$ cat src/rtl/regfile_param.sv
// Parametrised register file: two combinational read ports with write-through
// bypass, one core write port, and a valid/ready load path into EXT_REG.
module regfile_param #(
  parameter int DATA_W   = 8,
  parameter int NUM_REGS = 4,
  parameter int ADDR_W   = $clog2(NUM_REGS),
  parameter int EXT_REG  = NUM_REGS - 1
) (
  input  logic                clk,
  input  logic                nReset,
  input  logic                wr_en,
  input  logic [ADDR_W-1:0]   wr_addr,
  input  logic [DATA_W-1:0]   wr_data,
  input  logic [ADDR_W-1:0]   rd_addr_a,
  output logic [DATA_W-1:0]   rd_data_a,
  input  logic [ADDR_W-1:0]   rd_addr_b,
  output logic [DATA_W-1:0]   rd_data_b,
  input  logic                ext_valid,
  input  logic [DATA_W-1:0]   ext_data,
  output logic                ext_ready,
  output logic [NUM_REGS-1:0] wr_mask,
  input  logic                mask_clr
);

  localparam logic [ADDR_W:0]   NUM_REGS_A = (ADDR_W + 1)'(NUM_REGS);
  localparam logic [ADDR_W-1:0] EXT_ADDR   = ADDR_W'(EXT_REG);

  logic [DATA_W-1:0]   regs_q [NUM_REGS];
  logic [DATA_W-1:0]   regs_d [NUM_REGS];
  logic [NUM_REGS-1:0] mask_q;
  logic [NUM_REGS-1:0] mask_d;
  logic                wr_in_range;
  logic                ext_xfer;

  // Handshake: a transfer occurs on a cycle where ext_valid && ext_ready.
  // ext_ready drops only while the core writes EXT_REG (core has priority) and
  // never looks at ext_valid; the source holds valid/data until it sees ready.
  always_comb begin
    wr_in_range = ({1'b0, wr_addr} < NUM_REGS_A);
    ext_ready   = !(wr_en && (wr_addr == EXT_ADDR));
    ext_xfer    = ext_valid && ext_ready;
  end

  always_comb begin
    regs_d = regs_q;
    mask_d = mask_clr ? '0 : mask_q;
    if (ext_xfer) begin
      regs_d[EXT_REG] = ext_data;
      mask_d[EXT_REG] = 1'b1;
    end
    // Setting after clearing makes a coincident write win over mask_clr.
    for (int i = 0; i < NUM_REGS; i++) begin
      if (wr_en && (wr_addr == ADDR_W'(i))) begin
        regs_d[i] = wr_data;
        mask_d[i] = 1'b1;
      end
    end
  end

  always_comb begin
    rd_data_a = '0;
    rd_data_b = '0;
    for (int i = 0; i < NUM_REGS; i++) begin
      if (rd_addr_a == ADDR_W'(i)) rd_data_a = regs_q[i];
      if (rd_addr_b == ADDR_W'(i)) rd_data_b = regs_q[i];
    end
    if (ext_xfer && (rd_addr_a == EXT_ADDR)) rd_data_a = ext_data;
    if (ext_xfer && (rd_addr_b == EXT_ADDR)) rd_data_b = ext_data;
    if (wr_en && wr_in_range && (rd_addr_a == wr_addr)) rd_data_a = wr_data;
    if (wr_en && wr_in_range && (rd_addr_b == wr_addr)) rd_data_b = wr_data;
  end

  always_ff @(posedge clk or negedge nReset) begin
    if (!nReset) begin
      for (int i = 0; i < NUM_REGS; i++) regs_q[i] <= DATA_W'(i);
      mask_q <= '0;
    end else begin
      for (int i = 0; i < NUM_REGS; i++) regs_q[i] <= regs_d[i];
      mask_q <= mask_d;
    end
  end

  assign wr_mask = mask_q;

endmodule

$ cat config.mk
export PLATFORM = ihp-sg13g2
export DESIGN_NAME = regfile_param
export DESIGN_NICKNAME = d
export VERILOG_FILES = /design/src/rtl/regfile_param.sv
export SDC_FILE = /design/constraint.sdc
export NUM_CORES = 1
export LEC_CHECK = 0
export CORE_MARGIN = 20
export CORE_UTILIZATION = 45
export CTS_CLUSTER_DIAMETER = 40
export DETAILED_ROUTE_END_ITERATION = 10
export DONT_BUFFER_PORTS = 1
export RECOVER_POWER = 100
export SYNTH_ARGS = -nofsm -noshare
export SYNTH_HDL_FRONTEND = slang
export SYNTH_SLANG_ARGS = --single-unit
$ cat constraint.sdc
create_clock -name clk -period 1.6 [get_ports clk]
set_clock_uncertainty 0.05 [all_clocks]
set_input_delay 0.48 -clock clk [delete_from_list [all_inputs] [get_ports clk]]
set_output_delay 0.48 -clock clk [all_outputs]
set_load 0.02 [all_outputs]
# [After elaboration in Yosys (flattened, before gate mapping)]
# Index checks and enable logic that the tools add are counted.
[totals] ff_bits=36 elab_cells=57
[op_classes] eq_ne=11 n_mux=20 reduce_logical=18
[op_table] op="$mux W8" count=14
[op_table] op="$eq A2 B2 Y1 const B" count=6
[op_table] op="$logic_and A1 B1 Y1" count=9
[op_table] op="$reduce_bool A2 Y1" count=4
[op_table] op="$eq A2 B1 Y1 const B" count=3
[op_table] op="$logic_not A2 Y1" count=3
[op_table] op="$mux W1" count=5
[op_table] op="$eq A2 B2 Y1" count=2
[op_table] op="$mux W4" count=1
[op_table] op="$reduce_bool A3 Y1" count=1
[op_table] op="$logic_not A1 Y1" count=1

# [Logic depth before layout (Yosys ltp)]
# Gate-level depths: netlist (run 1).
[depth] depth_word=7 depth_mapped=6 mapped_depth_nobuf=4

# [Least setup slack after synthesis (run 1)]
# OpenSTA, ideal clock, no wires.
[synth_path] kind="input to output" startpoint="input port wr_addr[0]" endpoint="output port rd_data_a[0]" arrival_time_ns=1.201 t_required_ns=1.070 path_slack_ns=-0.131 cell_stages=6 n_path_buf=2 cell_sequence="nand3_1 > buf_8 > nand4_1 > buf_4 > mux2_1 > mux2_1"
[synth_via] elab_chain_len=7
[synth_lines] item="from (decl)" line="12" rtl="input logic [ADDR_W-1:0] wr_addr,"
[synth_lines] item="$eq A2 B2 Y1" line="40" rtl="ext_ready = !(wr_en && (wr_addr == EXT_ADDR));"
[synth_lines] item="$logic_and A1 B1 Y1" line="40"
[synth_lines] item="$logic_not A1 Y1" line="40"
[synth_lines] item="$logic_and A1 B1 Y1" line="41" rtl="ext_xfer = ext_valid && ext_ready;"
[synth_lines] item="$logic_and A1 B1 Y1" line="67" rtl="if (ext_xfer && (rd_addr_a == EXT_ADDR)) rd_data_a = ext_data;"
[synth_lines] item="$mux W8" line="67"
[synth_lines] item="$mux W8 (*)" line="69" rtl="if (wr_en && wr_in_range && (rd_addr_a == wr_addr)) rd_data_a = wr_data;"
[synth_lines] item="to (decl)" line="15" rtl="output logic [DATA_W-1:0] rd_data_a,"
# Every way passes the cells marked *; elsewhere a longest branch is shown, timed or not.

# [Worst setup path after layout (run 1)]
[layout_path] startpoint="input port wr_addr[1]" endpoint="output port rd_data_b[5]"
[layout_via] elab_chain_len=7
[layout_lines] item="$eq A2 B2 Y1" line="40"
[layout_lines] item="$logic_and A1 B1 Y1" line="40"
[layout_lines] item="$logic_not A1 Y1" line="40"
[layout_lines] item="$logic_and A1 B1 Y1" line="41"
[layout_lines] item="$logic_and A1 B1 Y1" line="68" rtl="if (ext_xfer && (rd_addr_b == EXT_ADDR)) rd_data_b = ext_data;"
[layout_lines] item="$mux W8" line="68"
[layout_lines] item="$mux W8 (*)" line="70" rtl="if (wr_en && wr_in_range && (rd_addr_b == wr_addr)) rd_data_b = wr_data;"
[layout_lines] item="to (decl)" line="17" rtl="output logic [DATA_W-1:0] rd_data_b,"
# Marks and branches as above.

==> results of run 1 <==
==> cell usage after synthesis <==
cell type	number
inv_1	6
buf_1	6
mux2_1	54
buf_2	2
a21o_1	2
o21ai_1	4
a21oi_1	16
mux4_1	16
dfrbpq_1	36
nor2_1	10
nand3_1	3
nand4_1	2
nand2_1	6
buf_8	3
xnor2_1	4
buf_4	4
nor2b_1	8
==> state kept, by name, summed over array words and instances (netlist names) <==
| name | cells |
|---|---|
| regs_q | 32 |
| wr_mask | 4 |
==> per-layer routing <==
metal	up-vias	GRT usage (%)	wire length, µm
Metal1	747	-	-
Metal2	707	17.6	4690
Metal3	34	9.71	3560
Metal4	0	0.131	168
Metal5	-	0	0
==> cell usage in the layout, fill, tap and decap left out, drive strengths merged <==
cell,instances
mux2,54
dfrbpq,36
buf,28
mux4,16
a21oi,16
inv,10
nor2,10
nor2b,8
nand2,6
xnor2,4
o21ai,4
nand3,3
nand4,2
a21o,2
==> final cells by class <==
cell class                 instances  area (µm²)  share of cell area [%]
clock buffer                       9         131                    3.09
timing repair buffer              19         152                    3.61
inverter                           6        32.7                   0.774
sequential                        36        1760                    41.8
multi-input combinational        125        2120                    50.2
clock inverter                     4        21.8                   0.516
==> logic make-up (layout without fill, tap and decap cells) <==
family,after synthesis,after routing,share of synthesized area (%)
compound gates,22,22,5.07
xor+xnor,4,4,1.42
buf+inv,21,38,5.47
flops,36,36,43.2
mux,70,70,39.0
simple gates,29,29,5.83
==> per-stage QoR <==
step,hold slack (ns),instance area (µm²),util (%)
after CTS,0.238,4220,49.0
after detailed placement,0.226,4070,47.2
after global routing,0.255,4220,49.0
after global placement,0.226,4070,47.2
final,0.238,4220,49.0
after floorplan,0.213,4130,-
==> path summary, 6_finish.rpt <==
kind                                              from  depth (start not counted)                     end  slack, ns
worst max-delay path                        wr_addr[1]                          5            rd_data_b[5]      -0.13
worst min-delay path            regs_q[16]$_DFFE_PN1P_                          2  regs_q[16]$_DFFE_PN1P_       0.24
worst max register to register   regs_q[3]$_DFFE_PN0P_                          3   regs_q[3]$_DFFE_PN0P_       0.99
worst min register to register  regs_q[16]$_DFFE_PN1P_                          2  regs_q[16]$_DFFE_PN1P_       0.24
max in group asynchronous                       nReset                          0   regs_q[6]$_DFFE_PN0P_       1.17
min in group asynchronous                       nReset                          0  regs_q[31]$_DFFE_PN0P_       0.31
==> critical path: stages <==
cell,delay (ns)
nand3_1,0.13
nand4_1,0.11
buf_2,0.13
mux2_1,0.17
mux2_2,0.17
==> where the power goes <==
group,switching [µW],total (µW),internal [µW]
sequential,69.3,1440,1370
clock,206,420,213
combinational,169,434,265
==> what timing repair did <==
action,4_1_cts,5_1_grt
resized for setup,2,0
endpoints found under the setup margin,16,16
setup buffers,0,0
==> metrics.md, run 1 <==
| Metric | Value |
|---|---|
| Status | complete, but fails checks |
| Failing checks | setup timing |
| Die Ht | 135 µm |
| CTS Hold Bufs | 0 |
| Final WS setup | -0.128 ns |
| CTS tree | done |
| # rows | 24 |
| Min Tclk post-route | 1.73 ns |
| Yosys cell types | 17 |
| Final #Nets | 224 |
| Tcrit/Tclk final | 108% |
| Initial DRC Count | 127 |
| Synth top area cells | dfrbpq_1, mux2_1, mux4_1 |
| CP Class | input port to output pin |
| Chip width | 135 µm |
| Register bit total from synthesis | 36 |
| Cts bufs inserted | 9 |
| Standard cell core area | 8620 µm² |
| Relative slew slack | 89.1% |
| Starting density of the core | 47.3% |
| Die footprint | 18300 µm² |
| CTS H-tree depth | 3 |
| Yosys warnings | 1 |
| Crit. End Element | output pin |
| Hold Path Class | flop to flop |
| I/O pins | 48 |
| Req. time, crit path | 1.07 ns |
| Share of layout cells above drive strength 1 | 16.6% |
| Pins over their fanout limit | 0 |
| Synthesized area per cell | 22.4 µm² |
| Final Power | 2300 µW |
| Grt total ovfl | 0 |
| Setup violations, final | 16 |
| Achievable Freq | 579 MHz |
| Syn Nets | 209 |
| Arr. time, crit path | 1.20 ns |
| Max clock buf depth | 2 |
| Antenna cell count | 0 |
| Syn Inst Count | 182 |
| Root Buffer | buf_4 |
| Drt drc | 0 |
| Setup TNS | -1.91 ns |
| GP Congestion | 0.530 |
| Drt first pass iters | 4 |
| Port buffer count | 0 |
| Critical path fanouts, max | 5 |
| Share of the synthesized area in the top cell type | 43.2% |
| DR WL/cell | 42.3 µm |
| DP Worst Slack | -0.122 ns |
| Final hold viol count | 0 |
| Final cell count without fillers | 199 |
| RSZ-0062 raised after global routing | true |
| First-pass GRT wire length | 12.4 mm |
| Final wirelength | 8.42 mm |
| Sequential fraction of the synthesis area | 43.2% |
| Cell Pwr Density | 544 nW/µm² |
| Worst-Skew Late Latency | 0.22 ns |
| Largest net degree at the start of global routing | 37 |
| Cell Area, Synth | 4080 µm² |
| Dpl cells | 186 |
| Yosys top cell by area | dfrbpq_1 |
| Routed via count | 1488 |
| Clk sink count | 36 |
| Final ANT Viol Nets | 0 |
| Worst vdd ir | 3.25 mV |
| Final HPWL DP | 6.36 mm |
| Tapcell Cnt | 0 |
| Fin. max-slew vios | 0 |
| Initial antenna violation count | 0 |
| Leakage | 0.300 µW |
| Fill cells | 476 |
| Clock slew at reported path FFs | 0.04 ns |
| Area delta synth->final | 3.51% |
| Gr usage total | 6.62% |
| Max Cap Viol | 0 |
| Worst slew pin tran | 0.273 ns |
| Vias in the first global route | 1553 |
| Critical path launch point type | input port |
| Via density | 7.48 |
Power figures use the tool's default switching activity.
==> run 2: changes to the inputs <==
--- a/config.mk
+++ b/config.mk
@@ -5,7 +5,7 @@
 export SDC_FILE = /design/constraint.sdc
 export NUM_CORES = 1
 export LEC_CHECK = 0
-export CORE_MARGIN = 20
+export CORE_MARGIN = 22
 export CORE_UTILIZATION = 45
 export CTS_CLUSTER_DIAMETER = 40
 export DETAILED_ROUTE_END_ITERATION = 10
==> run 2 against run 1 <==
The run still ends with setup timing unresolved. Final cell count fell by 0.50%. Via count rose by 1.6%. Critical path depth did not move. Sequential power barely moved. Utilization fell by 1.8 points. Wire length rose by 0.53%. Largest cell class unchanged. Largest power group unchanged.
==> metrics.md, run 2 (synthesis gave the netlist of run 1 again) <==
| Metric | Value |
|---|---|
| Initial antenna violation count | 0 |
| Initial DRC Count | 103 |
| Crit. End Element | output pin |
| Commonest non-fill, non-tap cells in the layout | mux2_1, dfrbpq_1, mux4_1, mux2_2, a21oi_1 |
| Critical Path Stages | 5 |
| Cell Pwr Density | 546 nW/µm² |
| Min Tclk post-route | 1.69 ns |
| Final #Nets | 223 |
| WL Metal4 | 273 µm |
| Final ANT Viol Nets | 0 |
| Vias in the first global route | 1539 |
| Max clock buf depth | 2 |
| Worst-Skew Late Latency | 0.23 ns |
| CP bufs+invs | 1 |
| Via density | 7.64 |
| Leakage | 0.324 µW |
| Antenna cell count | 0 |
| Critical path's slowest cell | mux2_1 |
| PostCTS Resize Cnt | 0 |
| CTS tree | done |
| Reg2Reg Depth | 3 |
| Share of layout cells above drive strength 1 | 15.7% |
| Sequential Power Share | 62.3% |
| Status | complete, but fails checks |
| CP peak stage delay | 0.18 ns |
| Fill cells | 505 |
| Sw frac | 19.8% |
| Clk sink count | 36 |
| CTS H-tree depth | 3 |
| Grt total ovfl | 0 |
| Setup violations, final | 16 |
| Internal power | 1850 µW |
| Pins over their fanout limit | 0 |
| Wl on Metal2 | 4.55 mm |
| Drt first pass iters | 4 |
| DR WL/cell | 42.7 µm |
| Critical path fanouts, max | 5 |
| Worst vdd ir | 4.63 mV |
| Final hold viol count | 0 |
| Failing checks | setup timing |
| Largest Register | regs_q |
| WHS Path Cells | 2 |
| Gr usage total | 6.03% |
| Tapcell Cnt | 0 |
| Largest net degree at the start of global routing | 37 |
| Critical path launch point type | input port |
| Cts bufs inserted | 9 |
| Req. time, crit path | 1.07 ns |
| Worst slew pin tran | 0.240 ns |
| Dpl cells | 184 |
| Starting density of the core | 45.4% |
| I/O pins | 48 |
| Delay-heaviest family, CP | multiplexers |
| Relative slew slack | 90.4% |
| Die Ht | 139 µm |
| Drt drc | 0 |
| Root Buffer | buf_4 |
| Tcrit/Tclk final | 106% |
| Routed via count | 1512 |
| Max reg flops | 32 |
| # rows | 25 |
| Clock slew at reported path FFs | 0.04 ns |
| Port buffer count | 0 |
| Area delta synth->final | 3.78% |
| Highest routed layer | Metal4 |
| Final cell count without fillers | 198 |
| Arr. time, crit path | 1.16 ns |
| Chip width | 139 µm |
| Combinational Power Share | 18.9% |
| Die footprint | 19400 µm² |
| CP Class | input port to output pin |
| RSZ-0062 raised after global routing | true |
| Final WS setup | -0.0881 ns |
| Standard cell core area | 8980 µm² |
| Crit path cell chain | nand3_1 -> nand4_1 -> buf_2 -> mux2_1 -> mux2_2 |
| GP Congestion | 0.522 |
| Commonest non-fill, non-tap cell in the layout | mux2_1 |
| Final HPWL DP | 6.31 mm |
| Clock Power Share | 18.8% |
| First-pass GRT wire length | 12.3 mm |
| Fin. max-slew vios | 0 |
| Max Cap Viol | 0 |
| Hold Path Class | flop to flop |
| Routed wl Metal3 | 3.64 mm |
| Achievable Freq | 592 MHz |
| Finished Core Util | 47.1% |
| Psw | 459 µW |
| Final wirelength | 8.46 mm |
## run 2: changes by cell type in the layout (fill, tap and decap cells not counted), sizes merged
cell | before | now
buf | 28 | 27
## run 2: area by class of cell
type	instances	area, µm²	area share (%)
Multi-Input combinational cell	125	2120	50.1
Sequential cell	36	1760	41.7
Timing Repair Buffer	18	163	3.86
Clock buffer	9	131	3.09
Inverter	6	32.7	0.772
Clock inverter	4	21.8	0.514
## run 2: per-layer routing
layer | up-vias | track usage [%]
Metal5 | - | 0
Metal4 | 0 | 0.146
Metal3 | 37 | 8.79
Metal2 | 733 | 16.1
Metal1 | 742 | -
## run 2: repair_timing
item	in CTS	in global routing
setup endpoints to repair	16	16
setup buffers	1	0
pin swaps	1	1
hold buffers	0	0
## run 2: final timing paths
path	from	to	slack (ns)
max	wr_addr[1]	rd_data_a[1]	-0.09
min	regs_q[16]$_DFFE_PN1P_	regs_q[16]$_DFFE_PN1P_	0.24
max reg2reg	regs_q[7]$_DFFE_PN0P_	regs_q[7]$_DFFE_PN0P_	0.99
min reg2reg	regs_q[16]$_DFFE_PN1P_	regs_q[16]$_DFFE_PN1P_	0.24
max in group asynchronous	nReset	wr_mask[0]$_DFFE_PN0P_	1.17
min in group asynchronous	nReset	regs_q[30]$_DFFE_PN0P_	0.30
## run 2: power groups by stage
stage          clock, µW  combinational (µW)  sequential [µW]
2_1_floorplan          0                 404             1430
3_3_place_gp           0                 429             1450
3_5_place_dp           0                 439             1450
4_1_cts              438                 444             1440
5_1_grt              473                 465             1450
6_report             435                 437             1440
## run 2: worst min-delay path: cells and delay by family (launching register included)
family | cells | cell delay, ns
flops | 1 | 0.19
compound gates | 1 | 0.04
simple gates | 1 | 0.04
## run 2: through the flow
stage                     setup slack [ns]  power (µW)  cell area (µm²)  hold slack (ns)  setup TNS, ns
after floorplan                     -0.116        1840             4130            0.213          -1.18
after global placement             -0.0993        1870             4070            0.222          -1.46
after detailed placement            -0.143        1890             4070            0.229          -2.00
after CTS                           -0.103        2320             4230            0.241          -1.39
after global routing                -0.169        2390             4230            0.255          -2.23
final                              -0.0881        2310             4230            0.243          -1.22
